<file path="config.mk">
export PLATFORM = ihp-sg13g2
export DESIGN_NAME = ysyx_23060236_hazard_ctrl
export DESIGN_NICKNAME = d
export VERILOG_FILES = /design/src/rtl/ysyx_23060236_hazard_ctrl.sv
export SDC_FILE = /design/constraint.sdc
export NUM_CORES = 1
export LEC_CHECK = 0
export ABC_AREA = 1
export BUFFER_PORTS_ARGS = -buffer_cell sg13g2_buf_2
export CAP_MARGIN = 10
export CORE_MARGIN = 22
export CORE_UTILIZATION = 59
export DETAILED_ROUTE_END_ITERATION = 8
export PLACE_DENSITY_LB_ADDON = 0.1
export SYNTH_ARGS = -nofsm -noshare
export SYNTH_HDL_FRONTEND = slang
export SYNTH_SLANG_ARGS = --single-unit
</file>
<file path="constraint.sdc">
create_clock -name clock -period 5.5 [get_ports clock]
set_clock_uncertainty 0.05 [all_clocks]
set_input_delay 1.1 -clock clock [delete_from_list [all_inputs] [get_ports clock]]
set_output_delay 1.1 -clock clock [all_outputs]
set_load 0.02 [all_outputs]
</file>
<file path="src/rtl/ysyx_23060236_hazard_ctrl.sv">
// RAW hazard scoreboard between decode and execute for the RV32E pipeline.
// Tracks in-flight writes per architectural register, blocks dependent or
// saturating issues, forwards the retiring writeback value when it clears the
// last pending write, undoes killed issues and keeps stall statistics.
module ysyx_23060236_hazard_ctrl #(
  parameter int NR_REG = 16,
  parameter int CNT_W  = 2
) (
  input  logic                clock,
  input  logic                reset,
  input  logic                issue_valid,
  input  logic [3:0]          rs1,
  input  logic [3:0]          rs2,
  input  logic                need_rs1,
  input  logic                need_rs2,
  input  logic [3:0]          rd,
  input  logic                reg_wen,
  input  logic                exu_ready,
  output logic                issue_ready,
  input  logic [31:0]         src1_in,
  input  logic [31:0]         src2_in,
  output logic [31:0]         src1_out,
  output logic [31:0]         src2_out,
  input  logic                wb_valid,
  input  logic [3:0]          wb_rd,
  input  logic                wb_reg_wen,
  input  logic [31:0]         wb_val,
  input  logic                kill_valid,
  input  logic [3:0]          kill_rd,
  input  logic                kill_reg_wen,
  output logic                hazard,
  output logic [NR_REG-1:0]   busy_vec,
  output logic [31:0]         stall_cycles,
  output logic [31:0]         stall_events
);

  localparam logic [CNT_W-1:0] CNT_MAX = '1;
  localparam logic [CNT_W-1:0] CNT_ONE = CNT_W'(1);

  // Next in-flight count: add the issue, remove writeback and kill, then
  // clamp into [0, MAX] so a stray retire on an idle register cannot wrap.
  function automatic logic [CNT_W-1:0] cnt_next(
    input logic [CNT_W-1:0] cur,
    input logic             inc,
    input logic             dec_wb,
    input logic             dec_k
  );
    logic signed [CNT_W+1:0] sum;
    sum = $signed({2'b00, cur})
        + $signed({{(CNT_W+1){1'b0}}, inc})
        - $signed({{(CNT_W+1){1'b0}}, dec_wb})
        - $signed({{(CNT_W+1){1'b0}}, dec_k});
    if (sum[CNT_W+1]) begin
      return '0;
    end else if (sum > $signed({2'b00, CNT_MAX})) begin
      return CNT_MAX;
    end else begin
      return sum[CNT_W-1:0];
    end
  endfunction

  // A source stalls while a write to it remains pending after this cycle's
  // writeback; a single pending write retiring now is resolved by forwarding.
  function automatic logic src_blocked(
    input logic             need,
    input logic [3:0]       r,
    input logic [CNT_W-1:0] cnt,
    input logic             hit
  );
    return need & (r != 4'd0) & ((cnt > CNT_ONE) | ((cnt == CNT_ONE) & ~hit));
  endfunction

  // Forward only when the retiring write is the sole one outstanding; with
  // more pending, a younger write still owns the register.
  function automatic logic [31:0] fwd_sel(
    input logic [CNT_W-1:0] cnt,
    input logic             hit,
    input logic [31:0]      wbv,
    input logic [31:0]      rf
  );
    return ((cnt == CNT_ONE) & hit) ? wbv : rf;
  endfunction

  logic [CNT_W-1:0]  cnt_p1 [NR_REG];
  logic              hazard_q;

  logic [NR_REG-1:0] wb_hit_vec;
  logic [NR_REG-1:0] kill_vec;
  logic [NR_REG-1:0] inc_vec;
  logic              blk1;
  logic              blk2;
  logic              sat;
  logic              issue_fire;
  logic              stall_now;

  // Per-register decode of writeback, kill and issue events (x0 excluded).
  always_comb begin
    wb_hit_vec = '0;
    kill_vec   = '0;
    inc_vec    = '0;
    for (int r = 1; r < NR_REG; r++) begin
      wb_hit_vec[r] = wb_valid & wb_reg_wen & (wb_rd == 4'(r));
      kill_vec[r]   = kill_valid & kill_reg_wen & (kill_rd == 4'(r));
      inc_vec[r]    = issue_fire & reg_wen & (rd == 4'(r));
    end
  end

  // Issue decision and operand forwarding, all same-cycle.
  always_comb begin
    blk1        = src_blocked(need_rs1, rs1, cnt_p1[rs1], wb_hit_vec[rs1]);
    blk2        = src_blocked(need_rs2, rs2, cnt_p1[rs2], wb_hit_vec[rs2]);
    sat         = reg_wen & (rd != 4'd0) & (cnt_p1[rd] == CNT_MAX);
    hazard      = issue_valid & (blk1 | blk2 | sat);
    issue_ready = ~hazard & exu_ready & ~kill_valid;
    issue_fire  = issue_valid & issue_ready;
    stall_now   = issue_valid & hazard;
    src1_out    = fwd_sel(cnt_p1[rs1], wb_hit_vec[rs1], wb_val, src1_in);
    src2_out    = fwd_sel(cnt_p1[rs2], wb_hit_vec[rs2], wb_val, src2_in);
  end

  // Busy view of the scoreboard; x0 is never busy.
  always_comb begin
    busy_vec    = '0;
    for (int r = 1; r < NR_REG; r++) begin
      busy_vec[r] = |cnt_p1[r];
    end
  end

  // ---- stage boundary: scoreboard counters, visible the cycle after the edge
  always_ff @(posedge clock) begin
    cnt_p1[0] <= '0;
    for (int r = 1; r < NR_REG; r++) begin
      if (reset) begin
        cnt_p1[r] <= '0;
      end else begin
        cnt_p1[r] <= cnt_next(cnt_p1[r], inc_vec[r], wb_hit_vec[r], kill_vec[r]);
      end
    end
  end

  // ---- stage boundary: stall statistics, wrapping modulo 2^32
  always_ff @(posedge clock) begin
    if (reset) begin
      hazard_q     <= 1'b0;
      stall_cycles <= '0;
      stall_events <= '0;
    end else begin
      hazard_q <= stall_now;
      if (stall_now) begin
        stall_cycles <= stall_cycles + 32'd1;
      end
      if (stall_now & ~hazard_q) begin
        stall_events <= stall_events + 32'd1;
      end
    end
  end

endmodule

</file>
* Word-level counts from Yosys, hierarchy flattened
Memory sizes are Yosys's and may differ from the RTL's.
Index checks and enable logic that the tools add are counted.
W data, S select, Z words.
** Operators by class
- $add $sub $neg :: 47
- Multiply operators :: 0
- Div/mod/pow operators :: 0
- $lt $le $gt $ge :: 19
- Equal/unequal tests :: 48
- Shift operators :: 0
- Muxes and demuxes :: 69
- Bitwise logic cells :: 88
- Reduce and logical (&&, ||, !) cells :: 18
** Operators with widths (count)
- $mux W2 :: 60
- $eq A4 B4 Y1 const B :: 24
- $add A32 B1 Y32 const B :: 2
- $and A1 B1 Y1 :: 64
- $mux W32 :: 2
- $gt A4 B3 Y1 const B :: 15
- $sub A3 B1 Y4 :: 15
- $sub A4 B2 Y4 :: 15
- $eq A4 B3 Y1 const B :: 12
- $add A2 B1 Y3 :: 15
- $reduce_or A2 Y1 :: 15
- $eq A4 B2 Y1 const B :: 6
- $or A1 B1 Y1 :: 19
- $eq A4 B1 Y1 const B :: 3
- $reduce_bool A4 Y1 :: 3
- $lt A4 B5 Y1 const B :: 2
- $bmux W1 S4 :: 2
- $mux W1 :: 5
- $not A1 Y1 :: 5
- $eq A2 B1 Y1 const B :: 2
- $gt A2 B1 Y1 const B :: 2
- $eq A2 B2 Y1 const B :: 1
** Word-level totals
- Flip-flop bits (word level) :: 65
- Latch bits :: 0
- Memory bits (writable) :: 32
- Memory bits (read-only) :: 0
- Bits of input ports :: 127
- Output and inout bits :: 146
- Word-level logic and storage cells :: 293
- Memories :: 1
** Memories
- cnt_p1 :: words 16, width 2, rd ports 18, clocked after memory_dff 0, wr ports 16, line 84 : logic [CNT_W-1:0] cnt_p1 [NR_REG];

* Depth between registers and ports, before layout
Gate-level depths: netlist of the first run.
- Word-level depth :: 25
- Depth in mapped cells :: 25

* Worst setup path after synthesis of the first run
Ideal clock, no wire load.
- Kind :: input port to output port
- From :: in wb_rd[2]
- To :: out issue_ready
- Arrival :: 2.271 ns
- Data required time :: 4.350 ns
- Slack :: 2.079 ns
- Stages on the path :: 17
- Cell sequence :: buf_8 > nor2_2 > inv_2 > nor2_2 > nand2_2 > nand2_2 > nor2_2 > nor2_2 > nand2_2 > nand2_2 > nand2_2 > nand2_2 > nand2_2 > nor2_2 > nor2_2 > buf_1 > nor2b_1
** Between the ends
- Longest elaborated chain between the ends :: 14
** RTL lines
- start, declared :: line 25 : input logic [3:0] wb_rd,
- $eq A4 B1 Y1 (tied with other cells) :: line 102 : wb_hit_vec[r] = wb_valid & wb_reg_wen & (wb_rd == 4'(r));
- $and A1 B1 Y1 :: line 102
- $bmux W1 S4, on equally long branches :: line 110, 111
- $mux W1, on equally long branches :: line 110, 111
- $not A1 Y1 :: line 70 : return need & (r != 4'd0) & ((cnt > CNT_ONE) | ((cnt == CNT_ONE) & ~hit));
- $and A1 B1 Y1 :: line 70
- $or A1 B1 Y1 :: line 70
- $and A1 B1 Y1 :: line 70
- $or A1 B1 Y1 * (2 in series) :: line 113 : hazard = issue_valid & (blk1 | blk2 | sat);
- $and A1 B1 Y1 * :: line 113
- via hazard :: line 31 : output logic hazard,
- $not A1 Y1 * :: line 114 : issue_ready = ~hazard & exu_ready & ~kill_valid;
- $and A1 B1 Y1 * (2 in series) :: line 114
- end, declared :: line 19 : output logic issue_ready,
Mark *: on every way through the listed nets, which the timed path passes. The rest lies on a longest branch. The select of a mux whose other input is x is not followed.

* Worst setup path after layout of the first run
- From :: in rs1[1]
- To :: out src1_out[23]
** Between the ends
- Longest elaborated chain between the ends :: 4
** RTL lines
- start, declared :: line 12 : input logic [3:0] rs1,
- $mem_v2 Z16 W2 or $bmux W1 S4 (tied branches)
- $eq A2 B1 Y1 or $mux W1 (tied branches) :: line 81, 117
- $and A1 B1 Y1 * :: line 81 : return ((cnt == CNT_ONE) & hit) ? wbv : rf;
- $mux W32 * :: line 81
- end, declared :: line 22 : output logic [31:0] src1_out,
Every way passes the cells marked *; elsewhere a longest branch is shown, timed or not. The select of a mux whose other input is x is not followed.

==> results of run 1 <==
cell usage in the layout, fill, tap and decap left out, types with 7 or more instances in the layout:
cell,instances
nand4_1,7
tiehi,95
nand2_2,40
o21ai_1,84
nor2b_1,18
inv_2,9
nor3_2,16
nand2b_1,15
xnor2_1,8
nor3_1,56
nor2b_2,8
xor2_1,18
buf_16,16
nand2_1,304
a21oi_1,67
nor2_2,25
nor2_1,108
a22oi_1,15
dfrbpq_1,95
inv_1,146
buf_1,40
buf_2,271
nand2b_2,8
nand3_1,131
cell usage after synthesis, types with 9 or more instances:
master / instances
a22oi_1: 15
nor3_2: 16
buf_1: 31
nand2_2: 40
nor3_1: 56
nand2b_1: 15
a21oi_1: 67
o21ai_1: 84
inv_1: 145
nor2b_1: 18
xor2_1: 18
nand3_1: 131
buf_4: 17
inv_2: 9
nor2_2: 25
nand2_1: 304
dfrbpq_1: 95
nor2_1: 108
worst register-to-register path, stage delays in order (launching register included):
cell	delay, ns
dfrbpq_1	0.20
inv_1	0.12
nand2_1	0.07
nand3_1	0.06
nand3_1	0.09
nand3_1	0.05
nand2_1	0.08
nor2_1	0.08
nor2b_2	0.04
nand2_2	0.06
nand2_2	0.05
nor2_2	0.13
nand4_1	0.34
nor2b_2	0.28
nand3_1	0.27
nand3_1	0.14
inv_1	0.07
nand2_1	0.06
nand2_2	0.07
a21oi_1	0.08
area by class of cell:
type,count,area [sq um],area share
Sequential cell,95,4650,0.256
Timing Repair Buffer,311,2750,0.151
Multi-Input combinational cell,949,8410,0.463
Clock inverter,1,5.44,0.000299
Tie cell,96,697,0.0383
Clock buffer,17,749,0.0412
Inverter,159,916,0.0504
state kept, by name, indices dropped and copies added (netlist names):
signal        count
cnt_p1           30
hazard_q          1
stall_cycles     32
stall_events     32
power groups by stage:
stage               registers (mW)  clock network (mW)  logic, mW
floorplan                    0.958                   0      0.133
global placement             0.960                   0      0.213
finish                       0.952               0.642      0.220
detailed placement           0.961                   0      0.216
CTS                          0.952               0.655      0.217
global route                 0.952               0.682      0.239
cells by family after synthesis:
kind of cell | Yosys count
flops | 95
xor+xnor | 26
other cells | 2
simple gates | 752
buf+inv | 221
compound gates | 171
final timing paths:
| path | end | startpoint | cells past startpoint | slack (ns) |
|---|---|---|---|---|
| min reg2reg | stall_events[25]$_SDFFE_PP0P_ | stall_events[25]$_SDFFE_PP0P_ | 2 | 0.25 |
| min | stall_events[25]$_SDFFE_PP0P_ | stall_events[25]$_SDFFE_PP0P_ | 2 | 0.25 |
| max reg2reg | cnt_p1[9][1]$_SDFF_PP0_ | cnt_p1[7][1]$_SDFF_PP0_ | 19 | 2.97 |
| max | src1_out[23] | rs1[1] | 17 | 1.36 |
metal layers:
layer,GRT usage,share of wire,vias up
Metal2,0.335,0.53,4140
Metal4,0.00419,0.064,8
Metal3,0.182,0.40,389
Metal5,0,0.0018,-
Metal1,-,-,4752
stage by stage:
stage	std cells	setup WS, ns	total power [mW]	hold WS, ns	cell area [sq um]
2_1_floorplan	1361	2.08	1.09	0.244	15400
3_3_place_gp	1610	1.46	1.17	0.241	17400
3_5_place_dp	1610	1.40	1.18	0.245	17400
4_1_cts	1628	1.39	1.82	0.254	18200
5_1_grt	1628	1.18	1.87	0.279	18200
6_report	1628	1.36	1.81	0.255	18200
==> summary.txt, run 1 <==
CTS root buf -> buf_8
Port bufs -> 271
Tcrit/Tclk final -> 0.752
Initial antenna violation count -> 0
DR WL Metal4 -> 2530 um
Psw -> 352 uW
Worst-skew pair later-pin latency -> 0.31 ns
Most frequent CP cell -> buf_1
Largest net degree at the start of global routing -> 17
Post-synthesis simple-gate area fraction -> 0.437
Chip Width -> 202 um
Post_cts resized -> 0
Layout area overhead -> 23.6%
CTS tree -> built
DRC -> 0
Outcome -> complete, but fails checks
FF+latch count, synth -> 95
Rel. slew slack -> 0.847
Drt wl/cell -> 24.4 um
Post-Synthesis Cells -> 1267
FILL cells -> 1260
Biggest area consumer among synthesized cells -> dfrbpq_1
CTS Buffer Depth -> 2
Core area -> 0.0244 sq mm
Leakage -> 475 nW
Vias -> 9289
Clock power share -> 0.354
GRT Overall Usage -> 0.126
Routed vias/inst -> 5.71
Cell family with most CP delay -> buffers and inverters
Final Hold Vio Count -> 0
Max Cap Viol -> 0
Critical Path RT -> 4.35 ns
Initial DRC Count -> 554
Mean Syn Cell Area -> 11.6 sq um
Final TNS setup -> 0 ns
Worst Tran Pin Value -> 0.383 ns
Synthesized area -> 0.0147 sq mm
CP peak stage delay -> 0.27 ns
Share of power burned in registers -> 0.525
CTS H-tree lvls -> 4
FMAX -> 242 MHz
Top cell type's share of synthesized area -> 0.316
Final setup viols -> 0
Ys flop type -> dfrbpq_1
Clock period minus worst slack -> 4.14 ns
Register area share after synthesis -> 0.316
Max Fanout on Critical Path -> 8
Routed Metal3 length -> 15900 um
Combinational power share -> 0.121
Largest family of logic cells by synthesized area -> simple AND/OR/NAND/NOR gates
Placer Congestion -> 0.695
TAP cells -> 0
Worst vdd ir -> 2.56 mV
Final Max Slew Viols -> 0
Die area -> 0.0408 sq mm
Crit path launch type -> input port
ANT nets after route -> 0
P_int -> 1.46 mW
Post-route core utilization -> 0.745
Remaining global-route overflow -> 0
Crit path DAT -> 2.99 ns
Vias in the first global route -> 8532
CTS Hold Bufs -> 0
Power Density -> 99.8 mW/mm^2
First-pass GRT wire length -> 59100 um
Net Sw Frac -> 0.194
CTS Buf Count -> 17
Top post-synthesis cells by area -> dfrbpq_1 (32%), nand2_1 (15%), nand3_1 (8.1%)
Setup CP Type -> in2out
Clock sink count -> 95
Row Count -> 41
Post-synthesis compound-gate area fraction -> 0.109
Nets -> 1756
Wire length on Metal2 -> 21200 um
HPWL Detailed -> 34200 um
Proportion of layout cells with a drive suffix above 1 -> 0.248
Post-synthesis mux area share -> 0
Final wirelength -> 39700 um
Slowest stage cell, crit path -> nand3_1
Post-synth cell types -> 35
Crit path cell chain -> buf_2, inv_4, buf_1, nand2_2, inv_4, nand3_1, nand2_1, nor2_1, nor2b_2, nand2_2, nand2_1, nand3_1, buf_1, buf_1, buf_1, o21ai_1, buf_2
Die height -> 202 um
Xor/xnor cell area share of the yosys netlist -> 0.0257
Max-fanout violation count -> 1
Failing checks -> fanout limit
CP bufs+invs -> 8
Initial Util -> 0.603
Crit end category -> primary output
Synth Warn # -> 1
RSZ-0062 raised after global routing -> false
Postcts setup bufs -> 0
Ant. Diodes -> 0
1st-pass router iterations -> 5
I/O pin cnt -> 273
Clock transition at path regs -> 0.03 ns
Hold Crit Class -> reg2reg
Note: power is estimated with default switching activity, not from simulation.
==> inputs of run 2 (changes only) <==
Settings changed: ABC_AREA 1 to 0, CORE_UTILIZATION 59 to 55.
Clock period 5.5 ns to 4.1 ns, I/O delays scaled along.
==> run 2 against run 1 <==
Net effect:
- the run still ends with fanout limit unresolved
- sequential share of layout area decreased by 0.24 points
- synthesized cell count decreased by 17%
- synthesized area increased by 0.38%
- via count decreased by 7.7%
- sequential power increased by 32%
- first-iteration DRC count decreased by 5.6%
- routed wire length increased by 1.5%
- largest cell class unchanged
==> summary.txt, run 2 <==
Commonest non-fill, non-tap cells in the layout -> buf_2 (273), dfrbpq_1 (95), tiehi (95)
Net Sw Frac -> 0.184
CTS tree -> built
Post-synth cell types -> 35
Initial Util -> 0.555
Worst vdd ir -> 1.84 mV
Clock power share -> 0.358
Initial antenna violation count -> 0
TAP cells -> 0
P_int -> 1.96 mW
Max-fanout violation count -> 1
Multi-input gate area -> 0.00903 sq mm
Routed vias/inst -> 6.12
Cell Area, Placed -> 0.0176 sq mm
1st-pass router iterations -> 5
Clock transition at path regs -> 0.03 ns
Proportion of layout cells with a drive suffix above 1 -> 0.211
Top post-synthesis cells by area -> dfrbpq_1 (32%), mux2_1 (11%), buf_1 (4.9%)
Largest net degree at the start of global routing -> 17
CTS Buf Count -> 17
Chip Width -> 208 um
Leakage -> 607 nW
FILL cells -> 1377
Crit path cell chain -> buf_2, buf_2, xor2_1, nor3_1, a221oi_1, a221oi_1, a21o_1, nor2b_1, buf_2, buf_1, mux2_1, buf_2
Row Count -> 43
Commonest non-fill, non-tap cell in the layout -> buf_2
Hold Crit Class -> reg2reg
Max Cap Viol -> 0
CTS Buffer Depth -> 2
Nets -> 1530
Remaining global-route overflow -> 0
Vias -> 8574
Setup CP Type -> in2out
Placer Congestion -> 0.694
Synth Warn # -> 1
Worst-skew pair later-pin latency -> 0.30 ns
Die area -> 0.0432 sq mm
Port bufs -> 271
Final wirelength -> 40300 um
Clock sink count -> 95
Final Non-Filler Cells -> 1402
HPWL Detailed -> 34100 um
CP bufs+invs -> 5
Slowest stage cell, crit path -> a221oi_1
Register area share after synthesis -> 0.315
CP Depth -> 12
Post-Synthesis Cells -> 1053
Post-route core utilization -> 0.690
Die height -> 208 um
Reg area -> 0.00465 sq mm
First-pass GRT wire length -> 58700 um
Layout area overhead -> 24.3%
Final Hold Vio Count -> 0
Synthesized area -> 0.0148 sq mm
Failing checks -> fanout limit
Share of power burned in registers -> 0.525
Drt wl/cell -> 28.7 um
FF+latch count, synth -> 95
Mean Syn Cell Area -> 14.0 sq um
Design Area, Final -> 0.0184 sq mm
Max Fanout on Critical Path -> 8
RSZ-0062 raised after global routing -> false
Most frequent CP cell -> buf_2
Psw -> 443 uW
Post_cts resized -> 0
CTS root buf -> buf_8
Tcrit/Tclk final -> 0.881
Power Density -> 131 mW/mm^2
CTS H-tree lvls -> 4
Biggest regs -> stall_cycles (32), stall_events (32), cnt_p1 (30)
Ant. Diodes -> 0
Worst Tran Pin Value -> 0.500 ns
Outcome -> complete, but fails checks
CTS Hold Bufs -> 0
Crit path launch type -> input port
Core area -> 0.0266 sq mm
Vias in the first global route -> 8274
I/O pin cnt -> 273
Fin Hold WS -> 0.273 ns
Post-place setup slack -> 0.522 ns
GRT Overall Usage -> 0.120
FMAX -> 277 MHz
ANT nets after route -> 0
Postcts setup bufs -> 0
Crit path DAT -> 2.74 ns
Final setup viols -> 0
Hold depth -> 2
Synth cell count leaders -> buf_1 (100), dfrbpq_1 (95), nor2_1 (94)
Cell family with most CP delay -> buffers and inverters
Final TNS setup -> 0 ns
R2R cell count -> 12
Crit end category -> primary output
Final worst slack -> 0.489 ns
Final Max Slew Viols -> 0
CP peak stage delay -> 0.30 ns
Rel. slew slack -> 0.801
Placed Instances -> 1384
Clock period minus worst slack -> 3.61 ns
Top-count cell post-synth -> buf_1
Total Power -> 2.41 mW
Biggest area consumer among synthesized cells -> dfrbpq_1
DRC -> 0
Critical Path RT -> 3.23 ns
Ys flop type -> dfrbpq_1
Combinational power share -> 0.117
Top cell type's share of synthesized area -> 0.315
Initial DRC Count -> 523
[run 2: cell families after synthesis]
family,Yosys count,synth area share
AND/OR/NAND/NOR,487,0.304
multiplexers,106,0.148
buffers and inverters,147,0.0723
XOR/XNOR,57,0.0560
AO/OA/AOI/OAI,159,0.104
other,2,0.000983
flip-flops,95,0.315
[run 2: power groups by stage]
stage / clock, mW / sequential (mW) / combinational (mW)
after global placement: 0 / 1.28 / 0.271
after detailed placement: 0 / 1.28 / 0.275
after CTS: 0.878 / 1.26 / 0.276
after floorplan: 0 / 1.27 / 0.166
after global routing: 0.910 / 1.26 / 0.300
final: 0.863 / 1.26 / 0.281
[run 2: worst register-to-register path, stage by stage (launching register included)]
cell and delay [ns]:
dfrbpq_1 0.22, buf_1 0.16, mux4_1 0.19, nor2_1 0.04, nor3_1 0.15, o21ai_1 0.13, nor2_2 0.17, or4_1 0.22
buf_1 0.19, nand3_1 0.32, buf_1 0.21, or3_1 0.17, a21oi_1 0.09
[run 2: path summary, 6_finish.rpt]
check                                 from                             to  slack, ns
max reg2reg        cnt_p1[5][0]$_SDFF_PP0_   stall_cycles[8]$_SDFFE_PP0P_       1.65
min reg2reg  stall_cycles[23]$_SDFFE_PP0P_  stall_cycles[23]$_SDFFE_PP0P_       0.27
min          stall_cycles[23]$_SDFFE_PP0P_  stall_cycles[23]$_SDFFE_PP0P_       0.27
max                                 rs2[0]                   src2_out[10]       0.49
[run 2: layer usage]
metal	wire (um)	up-vias	share of wire	GRT usage
Metal1	-	4344	-	-
Metal2	19400	3953	0.48	0.287
Metal3	19200	277	0.48	0.199
Metal4	1700	0	0.042	0.00281
Metal5	0	-	0	0
[run 2: final cells by class]
class	instances	share of cell area
clock inverters	1	0.000297
tie cells	96	0.0380
multi-input cells	809	0.492
flip-flops and latches	95	0.254
inverters	36	0.0107
repair buffers	348	0.165
clock buffers	17	0.0408
==> inputs of run 3 (changes only) <==
Settings changed: REMOVE_ABC_BUFFERS set to 1.
==> run 3 against run 2 <==
Net effect:
- the run still ends with fanout limit unresolved
- fmax shrank 3.6%
- power barely moved
- first-iteration DRC count grew 8.4%
==> summary.txt, run 3 (synthesized netlist as in run 2, its figures left out) <==
Outcome -> complete, but fails checks
Failing checks -> fanout limit
CTS tree -> built
HPWL Detailed -> 33400 um
Worst reg2reg setup slack -> 1.49 ns
Remaining global-route overflow -> 0
Worst-skew pair later-pin latency -> 0.30 ns
Commonest non-fill, non-tap cells in the layout -> buf_2 (274), dfrbpq_1 (95), tiehi (95)
RSZ-0062 raised after global routing -> false
Final Non-Filler Cells -> 1400
Crit path launch type -> input port
CTS Hold Bufs -> 0
Tcrit/Tclk final -> 0.913
FMAX -> 267 MHz
Max-fanout violation count -> 1
Hold depth -> 2
Initial Util -> 0.555
Clock period minus worst slack -> 3.75 ns
Crit end category -> primary output
Worst min-delay path endpoint -> stall_cycles[25]$_SDFFE_PP0P_
CP bufs+invs -> 3
Setup CP Type -> in2out
Most frequent CP cell -> buf_2
Placed Instances -> 1382
Vias in the first global route -> 8460
CTS H-tree lvls -> 4
I/O pin cnt -> 273
Worst vdd ir -> 3.75 mV
Final Max Slew Viols -> 0
Max Fanout on Critical Path -> 8
Cell family with most CP delay -> simple AND/OR/NAND/NOR gates
R2R cell count -> 13
ANT nets after route -> 0
Crit path DAT -> 2.88 ns
CTS Buffer Depth -> 2
CTS root buf -> buf_8
Post-route core utilization -> 0.689
1st-pass router iterations -> 5
Port bufs -> 271
Commonest non-fill, non-tap cell in the layout -> buf_2
Critical Path RT -> 3.23 ns
Clock transition at path regs -> 0.03 ns
Final setup viols -> 0
Rel. slew slack -> 0.802
Chip Width -> 208 um
Final Hold Vio Count -> 0
Layout area overhead -> 24.2%
Placer Congestion -> 0.656
CP peak stage delay -> 0.35 ns
Clock sink count -> 95
CTS Buf Count -> 17
Postcts setup bufs -> 0
First-pass GRT wire length -> 58900 um
Row Count -> 43
Crit path cell chain -> buf_2, nand2b_1, nor3_1, a22oi_1, a221oi_1, a21o_1, nor2b_1, buf_2, mux2_1, buf_2
Slowest stage cell, crit path -> nor2b_1
Power Density -> 131 mW/mm^2
Routed vias/inst -> 6.05
Fin Hold WS -> 0.276 ns
GRT Overall Usage -> 0.119
Max Cap Viol -> 0
Reg2reg end -> stall_events[31]$_SDFFE_PP0P_
HP Start -> stall_cycles[25]$_SDFFE_PP0P_
RR Startpoint -> cnt_p1[5][0]$_SDFF_PP0_
Drt wl/cell -> 28.4 um
Vias -> 8474
Worst Tran Pin Value -> 0.497 ns
Largest net degree at the start of global routing -> 17
Initial antenna violation count -> 0
DRC -> 0
TAP cells -> 0
Hold Crit Class -> reg2reg
Final wirelength -> 39800 um
Biggest regs -> stall_cycles (32), stall_events (32), cnt_p1 (30)
Core area -> 0.0266 sq mm
Leakage -> 599 nW
Proportion of layout cells with a drive suffix above 1 -> 0.212
Initial DRC Count -> 567
Post_cts resized -> 0
Ant. Diodes -> 0
Total Power -> 2.41 mW
Die area -> 0.0432 sq mm
Nets -> 1528
Die height -> 208 um
[run 3: cell types whose count changed in the layout (fill, tap and decap cells not counted), sizes merged]
cell  delta
buf      -2
[run 3: area by class of cell]
type / count / area (sq um)
tie cells: 96 / 697
clock buffers: 17 / 749
clock inverters: 1 / 5.44
multi-input cells: 809 / 9030
fillers: 1413 / 8260
inverters: 36 / 196
flip-flops and latches: 95 / 4650
repair buffers: 346 / 3010
[run 3: worst max-delay path by stage]
stage | cells past startpoint | startpoint | slack (ns) | to
2_1_floorplan | 7 | wb_rd[3] | -0.62 | src1_out[0]
3_3_place_gp | 12 | rs1[0] | 0.46 | src1_out[24]
3_5_place_dp | 10 | wb_rd[1] | 0.41 | src2_out[12]
4_1_cts | 10 | wb_rd[1] | 0.41 | src2_out[20]
5_1_grt | 10 | wb_rd[1] | 0.22 | src2_out[20]
6_report | 10 | wb_rd[1] | 0.35 | src2_out[20]
[run 3: routing by layer]
metal   wire, um  share of wire  up-vias  GRT usage
Metal1         -              -     4332          -
Metal3     19800           0.50      272      0.205
Metal5        29        0.00073        -          0
Metal4      1680          0.042        6    0.00479
Metal2     18300           0.46     3864      0.273
[run 3: per-stage QoR]
| step | TNS (ns) | setup slack [ns] | instance area [sq um] |
|---|---|---|---|
| 2_1_floorplan | -19.98 | -0.624 | 14600 |
| 3_3_place_gp | 0 | 0.462 | 17600 |
| 3_5_place_dp | 0 | 0.408 | 17600 |
| 4_1_cts | 0 | 0.406 | 18300 |
| 5_1_grt | 0 | 0.220 | 18300 |
| 6_report | 0 | 0.355 | 18300 |
[run 3: worst reg2reg max path: stages (launching register included)]
cell and delay, ns:
dfrbpq_1 0.25, buf_1 0.18, mux4_1 0.19, nor2_1 0.05, a21oi_1 0.09, a22oi_1 0.12
nor4_1 0.17, buf_1 0.22, or4_1 0.24, buf_1 0.18, buf_1 0.18, nand3_1 0.17
nor3_1 0.20, mux2_1 0.20
[run 3: where the power goes]
group,internal (mW),switching (mW)
registers,1.26,0.00388
logic,0.119,0.158
clock network,0.585,0.283
total,1.96,0.446
